--- src/rtl/ib_bit_reader_if.sv ---
// ib_bit_reader_if
//   Bus bundle between the input-buffer bit reader, the eight input-buffer
//   RAM banks and the PE-array consumer.
//   Signals:
//     start          one-cycle pulse that begins a read pass
//     DOUT_0..7      RAM bank read data (WORD_W each)
//     ADDR, ENA, WEA RAM address, enable, write enable (WEA is always 0)
//     Bout_0..7      one serial bit per lane
//     bout_valid     Bout_* valid this cycle
//     bout_ready     consumer accepts the beat when valid & ready
//     busy, done     pass in progress / sticky pass-complete flag
//   Modports: master = the reader, slave = RAMs plus consumer side.
`timescale 1ns/1ps
interface ib_bit_reader_if #(
  parameter int ADDR_W = 5,
  parameter int WORD_W = 32
);
  logic              start;
  logic [WORD_W-1:0] DOUT_0, DOUT_1, DOUT_2, DOUT_3;
  logic [WORD_W-1:0] DOUT_4, DOUT_5, DOUT_6, DOUT_7;
  logic [ADDR_W-1:0] ADDR;
  logic              ENA;
  logic              WEA;
  logic              Bout_0, Bout_1, Bout_2, Bout_3;
  logic              Bout_4, Bout_5, Bout_6, Bout_7;
  logic              bout_valid;
  logic              bout_ready;
  logic              busy;
  logic              done;

  modport master (
    input  start, DOUT_0, DOUT_1, DOUT_2, DOUT_3, DOUT_4, DOUT_5, DOUT_6, DOUT_7,
    input  bout_ready,
    output ADDR, ENA, WEA,
    output Bout_0, Bout_1, Bout_2, Bout_3, Bout_4, Bout_5, Bout_6, Bout_7,
    output bout_valid, busy, done
  );

  modport slave (
    output start, DOUT_0, DOUT_1, DOUT_2, DOUT_3, DOUT_4, DOUT_5, DOUT_6, DOUT_7,
    output bout_ready,
    input  ADDR, ENA, WEA,
    input  Bout_0, Bout_1, Bout_2, Bout_3, Bout_4, Bout_5, Bout_6, Bout_7,
    input  bout_valid, busy, done
  );
endinterface

--- src/rtl/ib_bit_reader.sv ---
// ib_bit_reader
//   Reads words 0..NUM_WORDS-1 from the eight input-buffer RAM banks and
//   serialises them as one bit per lane per beat on eight lanes, with
//   valid/ready flow control toward the PE array. A per-lane shift buffer
//   plus a one-word prefetch register keep the stream gapless while the
//   consumer is always ready. At most one RAM read is in flight.
//   Ports:
//     clk  rising-edge clock
//     rst  synchronous active-high reset (aborts a pass, clears all state)
//     bus  ib_bit_reader_if.master (start, RAM port, serial lanes, status)
//   Option macro IB_RD_LSB_FIRST_EN: when defined, bit 0 of every word is
//   emitted first; otherwise MSB first, matching the packer's shift-in order.
`timescale 1ns/1ps
module ib_bit_reader #(
  parameter int NUM_WORDS = 29,
  parameter int ADDR_W    = 5,
  parameter int WORD_W    = 32,
  parameter int RD_LAT    = 1
) (
  input  logic             clk,
  input  logic             rst,
  ib_bit_reader_if.master  bus
);

  localparam int CNT_W = ADDR_W + 1;
  localparam int BIT_W = $clog2(WORD_W);
  localparam logic [CNT_W-1:0] N_WORDS   = CNT_W'(NUM_WORDS);
  localparam logic [CNT_W-1:0] LAST_WORD = CNT_W'(NUM_WORDS - 1);
  localparam logic [BIT_W-1:0] LAST_BIT  = BIT_W'(WORD_W - 1);

  typedef enum logic [1:0] {S_IDLE, S_RUN, S_DONE} state_t;

  state_t            state, state_nx;
  logic              issue;
  logic              ena_p0;
  logic [ADDR_W-1:0] addr_p0;
  logic [CNT_W-1:0]  issue_addr;
  logic [RD_LAT-1:0] rd_vld_p1;
  logic [WORD_W-1:0] dout [8];
  logic [WORD_W-1:0] sh   [8];
  logic [WORD_W-1:0] pf   [8];
  logic              sh_full, pf_full;
  logic [BIT_W-1:0]  bit_cnt;
  logic [CNT_W-1:0]  word_cnt;
  logic              start_go, accept, word_end, last_beat;
  logic              pending, capture, cap_to_sh, cap_to_pf;

  function automatic logic [WORD_W-1:0] shift_word(input logic [WORD_W-1:0] w);
`ifdef IB_RD_LSB_FIRST_EN
    return w >> 1;
`else
    return w << 1;
`endif
  endfunction

  function automatic logic head_bit(input logic [WORD_W-1:0] w);
`ifdef IB_RD_LSB_FIRST_EN
    return w[0];
`else
    return w[WORD_W-1];
`endif
  endfunction

  assign dout[0] = bus.DOUT_0;
  assign dout[1] = bus.DOUT_1;
  assign dout[2] = bus.DOUT_2;
  assign dout[3] = bus.DOUT_3;
  assign dout[4] = bus.DOUT_4;
  assign dout[5] = bus.DOUT_5;
  assign dout[6] = bus.DOUT_6;
  assign dout[7] = bus.DOUT_7;

  assign start_go  = (state != S_RUN) && bus.start;
  assign accept    = sh_full && bus.bout_ready;
  assign word_end  = accept && (bit_cnt == LAST_BIT);
  assign last_beat = word_end && (word_cnt == LAST_WORD);
  // A read counts as pending from its ENA cycle through its capture cycle.
  assign pending   = ena_p0 || (|rd_vld_p1);
  assign capture   = rd_vld_p1[RD_LAT-1];
  // Captured word goes straight to the shift buffer when it is (or is about
  // to become) empty with nothing waiting in prefetch.
  assign cap_to_sh = capture && (!sh_full || (word_end && !pf_full));
  assign cap_to_pf = capture && !cap_to_sh;

  always_ff @(posedge clk) begin
    if (rst) state <= S_IDLE;
    else     state <= state_nx;
  end

  always_comb begin
    state_nx = state;
    issue    = 1'b0;
    case (state)
      S_IDLE, S_DONE: begin
        if (bus.start) begin
          state_nx = S_RUN;
          issue    = 1'b1;
        end
      end
      S_RUN: begin
        issue = (issue_addr < N_WORDS) && !pf_full && !pending;
        if (last_beat) state_nx = S_DONE;
      end
      default: state_nx = S_IDLE;
    endcase
  end

  always_ff @(posedge clk) begin
    if (rst) begin
      ena_p0     <= 1'b0;
      addr_p0    <= '0;
      issue_addr <= '0;
      rd_vld_p1  <= '0;
      sh_full    <= 1'b0;
      pf_full    <= 1'b0;
      bit_cnt    <= '0;
      word_cnt   <= '0;
      for (int k = 0; k < 8; k++) begin
        sh[k] <= '0;
        pf[k] <= '0;
      end
    end else begin
      // Issue stage: registered ENA/ADDR toward the RAM banks
      ena_p0    <= issue;
      rd_vld_p1 <= (rd_vld_p1 << 1) | RD_LAT'(ena_p0);
      if (issue) begin
        if (start_go) begin
          addr_p0    <= '0;
          issue_addr <= CNT_W'(1);
        end else begin
          addr_p0    <= issue_addr[ADDR_W-1:0];
          issue_addr <= issue_addr + CNT_W'(1);
        end
      end
      if (start_go) begin
        bit_cnt  <= '0;
        word_cnt <= '0;
      end

      // Serialise stage: shift buffer, prefetch and beat counters
      if (accept) begin
        for (int k = 0; k < 8; k++) sh[k] <= shift_word(sh[k]);
        bit_cnt <= word_end ? '0 : bit_cnt + BIT_W'(1);
      end
      if (word_end) begin
        word_cnt <= word_cnt + CNT_W'(1);
        if (pf_full) begin
          sh      <= pf;
          pf_full <= 1'b0;
        end else begin
          sh_full <= 1'b0;
        end
      end
      if (cap_to_sh) begin
        sh      <= dout;
        sh_full <= 1'b1;
      end
      if (cap_to_pf) begin
        pf      <= dout;
        pf_full <= 1'b1;
      end
      if (last_beat) sh_full <= 1'b0;
    end
  end

  assign bus.ADDR       = addr_p0;
  assign bus.ENA        = ena_p0;
  assign bus.WEA        = 1'b0;
  assign bus.bout_valid = sh_full;
  assign bus.busy       = (state == S_RUN);
  assign bus.done       = (state == S_DONE);
  assign bus.Bout_0     = head_bit(sh[0]);
  assign bus.Bout_1     = head_bit(sh[1]);
  assign bus.Bout_2     = head_bit(sh[2]);
  assign bus.Bout_3     = head_bit(sh[3]);
  assign bus.Bout_4     = head_bit(sh[4]);
  assign bus.Bout_5     = head_bit(sh[5]);
  assign bus.Bout_6     = head_bit(sh[6]);
  assign bus.Bout_7     = head_bit(sh[7]);

endmodule

--- src/flat_wrapper.sv ---
// flat-port wrapper written by rule: the top's interface ports become plain ports
module ib_bit_reader_flat 
#(
  parameter int NUM_WORDS = 29,
  parameter int ADDR_W    = 5,
  parameter int WORD_W    = 32,
  parameter int RD_LAT    = 1
)
  (clk, rst, bus_start, bus_DOUT_0, bus_DOUT_1, bus_DOUT_2, bus_DOUT_3, bus_DOUT_4, bus_DOUT_5, bus_DOUT_6, bus_DOUT_7, bus_bout_ready, bus_ADDR, bus_ENA, bus_WEA, bus_Bout_0, bus_Bout_1, bus_Bout_2, bus_Bout_3, bus_Bout_4, bus_Bout_5, bus_Bout_6, bus_Bout_7, bus_bout_valid, bus_busy, bus_done);
  ib_bit_reader_if #(.ADDR_W(ADDR_W), .WORD_W(WORD_W)) bus_i ();
  input  logic clk;
  input  logic rst;
  input wire logic [$bits(bus_i.start)-1:0] bus_start;
  input wire logic [$bits(bus_i.DOUT_0)-1:0] bus_DOUT_0;
  input wire logic [$bits(bus_i.DOUT_1)-1:0] bus_DOUT_1;
  input wire logic [$bits(bus_i.DOUT_2)-1:0] bus_DOUT_2;
  input wire logic [$bits(bus_i.DOUT_3)-1:0] bus_DOUT_3;
  input wire logic [$bits(bus_i.DOUT_4)-1:0] bus_DOUT_4;
  input wire logic [$bits(bus_i.DOUT_5)-1:0] bus_DOUT_5;
  input wire logic [$bits(bus_i.DOUT_6)-1:0] bus_DOUT_6;
  input wire logic [$bits(bus_i.DOUT_7)-1:0] bus_DOUT_7;
  input wire logic [$bits(bus_i.bout_ready)-1:0] bus_bout_ready;
  output wire logic [$bits(bus_i.ADDR)-1:0] bus_ADDR;
  output wire logic [$bits(bus_i.ENA)-1:0] bus_ENA;
  output wire logic [$bits(bus_i.WEA)-1:0] bus_WEA;
  output wire logic [$bits(bus_i.Bout_0)-1:0] bus_Bout_0;
  output wire logic [$bits(bus_i.Bout_1)-1:0] bus_Bout_1;
  output wire logic [$bits(bus_i.Bout_2)-1:0] bus_Bout_2;
  output wire logic [$bits(bus_i.Bout_3)-1:0] bus_Bout_3;
  output wire logic [$bits(bus_i.Bout_4)-1:0] bus_Bout_4;
  output wire logic [$bits(bus_i.Bout_5)-1:0] bus_Bout_5;
  output wire logic [$bits(bus_i.Bout_6)-1:0] bus_Bout_6;
  output wire logic [$bits(bus_i.Bout_7)-1:0] bus_Bout_7;
  output wire logic [$bits(bus_i.bout_valid)-1:0] bus_bout_valid;
  output wire logic [$bits(bus_i.busy)-1:0] bus_busy;
  output wire logic [$bits(bus_i.done)-1:0] bus_done;
  assign bus_i.start = bus_start;
  assign bus_i.DOUT_0 = bus_DOUT_0;
  assign bus_i.DOUT_1 = bus_DOUT_1;
  assign bus_i.DOUT_2 = bus_DOUT_2;
  assign bus_i.DOUT_3 = bus_DOUT_3;
  assign bus_i.DOUT_4 = bus_DOUT_4;
  assign bus_i.DOUT_5 = bus_DOUT_5;
  assign bus_i.DOUT_6 = bus_DOUT_6;
  assign bus_i.DOUT_7 = bus_DOUT_7;
  assign bus_i.bout_ready = bus_bout_ready;
  assign bus_ADDR = bus_i.ADDR;
  assign bus_ENA = bus_i.ENA;
  assign bus_WEA = bus_i.WEA;
  assign bus_Bout_0 = bus_i.Bout_0;
  assign bus_Bout_1 = bus_i.Bout_1;
  assign bus_Bout_2 = bus_i.Bout_2;
  assign bus_Bout_3 = bus_i.Bout_3;
  assign bus_Bout_4 = bus_i.Bout_4;
  assign bus_Bout_5 = bus_i.Bout_5;
  assign bus_Bout_6 = bus_i.Bout_6;
  assign bus_Bout_7 = bus_i.Bout_7;
  assign bus_bout_valid = bus_i.bout_valid;
  assign bus_busy = bus_i.busy;
  assign bus_done = bus_i.done;
  ib_bit_reader #(.NUM_WORDS(NUM_WORDS), .ADDR_W(ADDR_W), .WORD_W(WORD_W), .RD_LAT(RD_LAT)) u_core (.clk(clk), .rst(rst), .bus(bus_i));
endmodule
--- config.mk ---
export PLATFORM = ihp-sg13g2
export DESIGN_NAME = ib_bit_reader_flat
export DESIGN_NICKNAME = d
export VERILOG_FILES = /design/src/rtl/ib_bit_reader_if.sv /design/src/rtl/ib_bit_reader.sv /design/src/flat_wrapper.sv
export SDC_FILE = /design/constraint.sdc
export NUM_CORES = 1
export LEC_CHECK = 0
export BUFFER_PORTS_ARGS = -buffer_cell sg13g2_buf_2
export CORE_ASPECT_RATIO = 0.8
export CORE_MARGIN = 20
export CORE_UTILIZATION = 60
export CTS_BUF_LIST = sg13g2_buf_16
export CTS_CLUSTER_SIZE = 8
export DETAILED_ROUTE_END_ITERATION = 6
export MAX_ROUTING_LAYER = Metal4
export PLACE_DENSITY = 0.82
export SETUP_SLACK_MARGIN = 0.2
export SKIP_CTS_REPAIR_TIMING = 1
export SLEW_MARGIN = 20
export SYNTH_ARGS = -nofsm -noshare
export SYNTH_HDL_FRONTEND = slang
export SYNTH_SLANG_ARGS = --single-unit
--- constraint.sdc ---
create_clock -name clk -period 2.07 [get_ports clk]
set_clock_uncertainty 0.15 [all_clocks]
set_input_delay 0 -clock clk [delete_from_list [all_inputs] [get_ports clk]]
set_output_delay 0 -clock clk [all_outputs]
set_load 0.1 [all_outputs]
==> results.txt, run 1 <==
max incr delay on CP = 220 ps
Area Overhead vs Synth = 24.00%
R2R setup slack = 190 ps
Slew @ Worst Pin = 347.1 ps
fmax = 0.5312 GHz
global-route wire length before repair = 195400 um
Max Transition Viols Final = 0
failing checks = fanout limit
Die Height = 316.9 um
core box area = 94060 sq um
GPL Wtd Cong = 0.6084
DRT Pass-1 Iters = 5
Rows = 72
# port buffers = 276
First DRT Iteration DRCs = 2515
critical path's slowest cell = dfrbpq_1
cell depth of the worst setup path = 9
average wire per standard cell = 29.86 um
CP endpoint = u_core.pf[98]
DRC = 0
Area after DPL = 62510 sq um
critical path class = flop to flop
P_leak = 1955 nW
Root Buffer = buf_16
Setup crit start = u_core.bit_cnt[3]
H-tree levels = 4
reg-to-reg startpoint = u_core.bit_cnt[3]
tap cells = 0
reg-to-reg critical path endpoint = u_core.pf[98]
CTS buffer count = 85
fraction of layout cells with a size suffix above 1 = 16.17%
CTS tree = done
Worst Hold Class = input port to flop
Layout fillers = 3750
Vias = 30389
PD cells = 384.4 nW/um^2
CP Capture Type = flop
CP arrival = 1910 ps
Synthesis Warnings = 1
maximum VDD drop = 16140 uV
Initial Util = 61.16%
CP most frequent cell = buf_1
max-fanout violation count = 1
# IOs = 278
Final Hold Fails = 0
final wirelength = 140500 um
CP Max Fanout = 8
Seq/Total Area, Yosys = 46.00%
CP bufs+invs = 4
vias in the first global route = 28350
fin util = 75.83%
CP Launch Type = flop
all-layer global routing usage = 17.90%
MaxCap Viol Count = 0
full die area = 122400 sq um
ANT nets after route = 0
register area = 26450 sq um
status = complete, but fails checks
Clk pin slew, worst setup/hold paths = 30 ps
CTS Sinks = 540
clock buffer depth = 3
placed insts = 4346
fin crit period = 1882 ps
largest net degree at the start of global routing = 17
WHS = 77.57 ps
flops & latches, synth = 540
post-DP HPWL = 97000 um
synthesized area = 57520 sq um
RSZ-0062 raised after global routing = true
nets = 4954
Critical Path RT = 2090 ps
chip width = 386.2 um
clock insertion delay at the later pin of the skew report = 330 ps
unique cell type count in the Yosys netlist = 36
multi-input logic area = 24950 sq um
initial antenna violation count = 0
GR Overflow Total = 0
Synth Area per Inst = 17.31 sq um
worst path cell trace = and3_2 > nand4_1 > buf_1 > nand3_1 > buf_8 > buf_2 > buf_1 > nand2_1 > a21oi_1
Period Utilization, post-route = 90.94%
Crit path max-delay family = simple AND/OR/NAND/NOR gates
antenna cells = 0
Setup-failing EPs final = 0
relative slew slack = 86.16%
Syn Inst Count = 3324
Final Non-Filler Cells = 4705
fin area = 71330 sq um
reg2reg path depth = 9
number of vias per cell = 6.459
worst register-to-register path, stage by stage (launching register included):
cell and delay [ps]:
dfrbpq_1 220, and3_2 200, nand4_1 170, buf_1 140
nand3_1 120, buf_8 130, buf_2 150, buf_1 170
nand2_1 130, a21oi_1 160
power breakdown:
| group | total [W] | internal [W] | switching (W) |
|---|---|---|---|
| sequential | 0.0149 | 0.0147 | 0.000203 |
| combinational | 0.00232 | 0.00108 | 0.00124 |
| clock | 0.0102 | 0.00680 | 0.00340 |
worst min-delay path by stage:
stage                       start        endpoint  slack (ps)  cells after the start
finish              bus_DOUT_1[5]  u_core.pf[197]          80                      4
global route        bus_DOUT_6[0]   u_core.sh[32]          20                      4
CTS                 bus_DOUT_1[4]  u_core.pf[196]        -360                      3
detailed placement  bus_DOUT_0[0]  u_core.sh[224]          30                      3
global placement    bus_DOUT_6[0]   u_core.sh[32]          30                      3
floorplan           bus_DOUT_7[0]    u_core.sh[0]         -60                      2
routing by layer:
metal   GRT usage, %  vias up  routed length [um]
Metal1             -    14556                   -
Metal2         32.41    14046               70960
Metal3         20.16     1787               55750
Metal4        0.6047        0               13800
Metal5             -        -                   0
cells in the final DEF, fill, tap and decap left out, drive strengths merged, types with 5 or more instances in the layout:
cell type    netlist  final
tiehi              1    540
dfrbpq           540    540
nor2              14     14
a21oi            286    286
and2               5      5
nand3             12     12
o21ai             12     12
nand2            540    540
nor3             500    500
inv               11     12
a22oi            257    257
dlygate4sd3        0    259
nand4              6      6
or2              248    248
a21o             250    250
buf              344    953
nor4             251    251
and3               5      5
through the flow:
step                power, W  setup TNS [ps]  setup slack, ps
CTS                  0.02692           -1039           -105.0
global placement     0.01685               0            246.7
finish               0.02742               0            187.6
detailed placement   0.01690          -72.97           -24.90
floorplan            0.01640               0            364.2
global route         0.02798               0            62.26
registers in the layout (all words and copies together) (netlist names):
register               count
u_core.bit_cnt             5
u_core.bus.ADDR            5
u_core.bus.Bout_0          1
u_core.bus.Bout_1          1
u_core.bus.Bout_2          1
u_core.bus.Bout_3          1
u_core.bus.Bout_4          1
u_core.bus.Bout_5          1
u_core.bus.Bout_6          1
u_core.bus.Bout_7          1
u_core.bus.ENA             1
u_core.bus.bout_valid      1
u_core.capture             1
u_core.issue_addr          6
u_core.pf                256
u_core.pf_full             1
u_core.sh                248
u_core.state               2
u_core.word_cnt            6
cells in the mapped netlist, drive strengths merged:
master,n,share of area (%)
a22oi,257,4.8
buf,344,9.8
dfrbpq,540,46
or2,248,4.1
xnor2,1,0.025
tiehi,1,0.013
inv,11,0.11
nand3,12,0.19
o21ai,12,0.19
nor3,500,7.9
and2,5,0.079
nor2,14,0.18
tielo,1,0.013
nor2b,3,0.047
and3,5,0.11
nor4,251,8.5
dlygate4sd1,6,0.15
nand2b,3,0.047
or3,1,0.022
a21oi,286,4.5
a221oi,1,0.025
a21o,250,5.5
dlygate4sd2,21,0.53
nand4,6,0.11
and4,1,0.025
nand2,540,6.8
nand3b,4,0.088
logic make-up after synthesis:
| family | count (synthesis) | share of synthesized area (%) |
|---|---|---|
| and+or+nand+nor | 1593 | 28.24 |
| AOI/OAI and AO/OA | 806 | 15.09 |
| DFF | 540 | 46.00 |
| buffers and inverters | 382 | 10.62 |
| other | 2 | 0.02524 |
| xor gates and xnor gates | 1 | 0.02524 |
layout make-up:
cell class	instances	area share [%]
flip-flops and latches	540	37.09
multi-input cells	2400	34.97
repair buffers	1115	16.16
clock buffers	97	6.169
tie cells	541	5.505
inverters	11	0.09158
clock inverters	1	0.01526
Power figures use the tool's default switching activity.
==> run 2: changes to the inputs <==
- HOLD_SLACK_MARGIN: default -> 0.12
- SKIP_LAST_GASP: default -> 1
==> results.txt, run 2 (synthesized netlist as in run 1, its figures left out) <==
placed insts = 4346 (unchanged)
final wirelength = 163200 um (+16%)
PD cells = 369.9 nW/um^2 (-3.8%)
global-route wire length before repair = 195400 um (unchanged)
tap cells = 0 (unchanged)
Die Height = 316.9 um (unchanged)
failing checks = fanout limit
number of vias per cell = 6.811 (+5.5%)
status = complete, but fails checks
fmax = 0.5168 GHz (-2.7%)
Critical Path RT = 2130 ps (+40 ps)
Period Utilization, post-route = 93.47% (+2.5 points)
post-place setup slack = -24.90 ps (unchanged)
average wire per standard cell = 32.88 um (+10%)
initial antenna violation count = 0 (unchanged)
RSZ-0062 raised after global routing = true
Root Buffer = buf_16
CTS Sinks = 540 (unchanged)
fraction of layout cells with a size suffix above 1 = 15.33% (-0.84 points)
biggest registers after layout = u_core.pf: 256 flops, u_core.sh: 248 flops
CP Capture Type = flop
GR Overflow Total = 0 (unchanged)
CP Max Fanout = 8 (unchanged)
critical path class = flop to flop
CTS tree = done
fin util = 80.33% (+4.5 points)
core box area = 94060 sq um (unchanged)
Setup WS post-layout = 135.2 ps (-52.38 ps)
Final Non-Filler Cells = 4964 (+5.5%)
# IOs = 278 (unchanged)
DRC = 0 (unchanged)
Slew @ Worst Pin = 329.9 ps (-17.17 ps)
relative slew slack = 86.84% (+0.68 points)
nets = 5213 (+5.2%)
antenna cells = 0 (unchanged)
clock insertion delay at the later pin of the skew report = 330 ps (about the same)
max-fanout violation count = 1 (unchanged)
full die area = 122400 sq um (unchanged)
post-DP HPWL = 97000 um (unchanged)
Initial Util = 61.16% (unchanged)
# port buffers = 276 (unchanged)
Rows = 72 (unchanged)
clock buffer depth = 3 (unchanged)
Final Hold Fails = 0 (unchanged)
CP arrival = 1990 ps (+80 ps)
all-layer global routing usage = 17.90% (unchanged)
Max Transition Viols Final = 0 (unchanged)
largest net degree at the start of global routing = 17 (unchanged)
Setup-failing EPs final = 0 (unchanged)
commonest cells after routing, fill and taps aside = nand2_1 (540), dfrbpq_1 (540), tiehi (540)
Area Overhead vs Synth = 31.35%
DRT Pass-1 Iters = 6 (+1)
vias in the first global route = 28350 (unchanged)
ANT nets after route = 0 (unchanged)
MaxCap Viol Count = 0 (unchanged)
Most flops, register = u_core.pf
maximum VDD drop = 20810 uV (+29%)
First DRT Iteration DRCs = 3627 (+44%)
fin crit period = 1935 ps (+52.38 ps)
Clk pin slew, worst setup/hold paths = 30 ps (about the same)
H-tree levels = 4 (unchanged)
chip width = 386.2 um (unchanged)
CTS buffer count = 85 (unchanged)
max reg flops = 256 (unchanged)
Metal4 Routed Length = 22850 um (+66%)
Vias = 33811 (+11%)
CP Launch Type = flop
Metal3 wire length = 60450 um (+8.4%)
P_leak = 1829 nW (-6.5%)
GPL Wtd Cong = 0.6084 (unchanged)
Worst Hold Class = flop to flop
Metal2 wire length = 79920 um (+13%)
[run 2: cell types whose count changed in the layout (fill, tap and decap cells not counted)]
cell | previous run | this run
dlygate4sd3_1 | 259 | 518
[run 2: layout make-up]
class | instances | area, sq um
Clock buffer | 97 | 4400
Clock inverter | 1 | 10.89
Sequential cell | 540 | 26450
Timing Repair Buffer | 1374 | 15750
Fill cell | 3235 | 18500
Inverter | 11 | 65.32
Tie cell | 541 | 3926
Multi-Input combinational cell | 2400 | 24950
[run 2: per-layer routing]
layer   global-route usage, %  vias up  part of all wire, %
Metal2                  32.41    15795                   49
Metal4                 0.6047        0                   14
Metal5                      -        -                    0
Metal3                  20.16     2917                   37
Metal1                      -    15099                    -
[run 2: metrics by stage]
| step | hold WS (ps) | power, W | area (sq um) | TNS (ps) |
|---|---|---|---|---|
| final | 136.4 | 0.02795 | 75560 | 0 |
| after global routing | 131.3 | 0.02847 | 75560 | 0 |
| after CTS | -362.4 | 0.02692 | 66920 | -1039 |
| after detailed placement | 31.44 | 0.01690 | 62510 | -72.97 |
| after global placement | 28.10 | 0.01685 | 62480 | 0 |
| after floorplan | -56.50 | 0.01640 | 61430 | 0 |
[run 2: worst max-delay path, stage by stage, from the launching register on]
cell and delay [ps]:
dfrbpq_1 230, buf_1 280, buf_2 210, buf_1 210, buf_1 210, a22oi_1 130
nor4_1 270, a21o_1 130
[run 2: path summary, 6_finish.rpt]
check | from | to | slack, ps | depth (start not counted)
setup / recovery | u_core.bus.bout_valid | u_core.sh[227] | 140 | 7
hold / removal | u_core.issue_addr[5] | u_core.issue_addr[5] | 140 | 1
setup reg to reg | u_core.bus.bout_valid | u_core.sh[227] | 140 | 7
hold reg to reg | u_core.issue_addr[5] | u_core.issue_addr[5] | 140 | 1
[run 2: where the power goes]
group	switching (W)	internal (W)
logic	0.00135	0.00135
registers	0.000219	0.0147
clock network	0.00353	0.00681
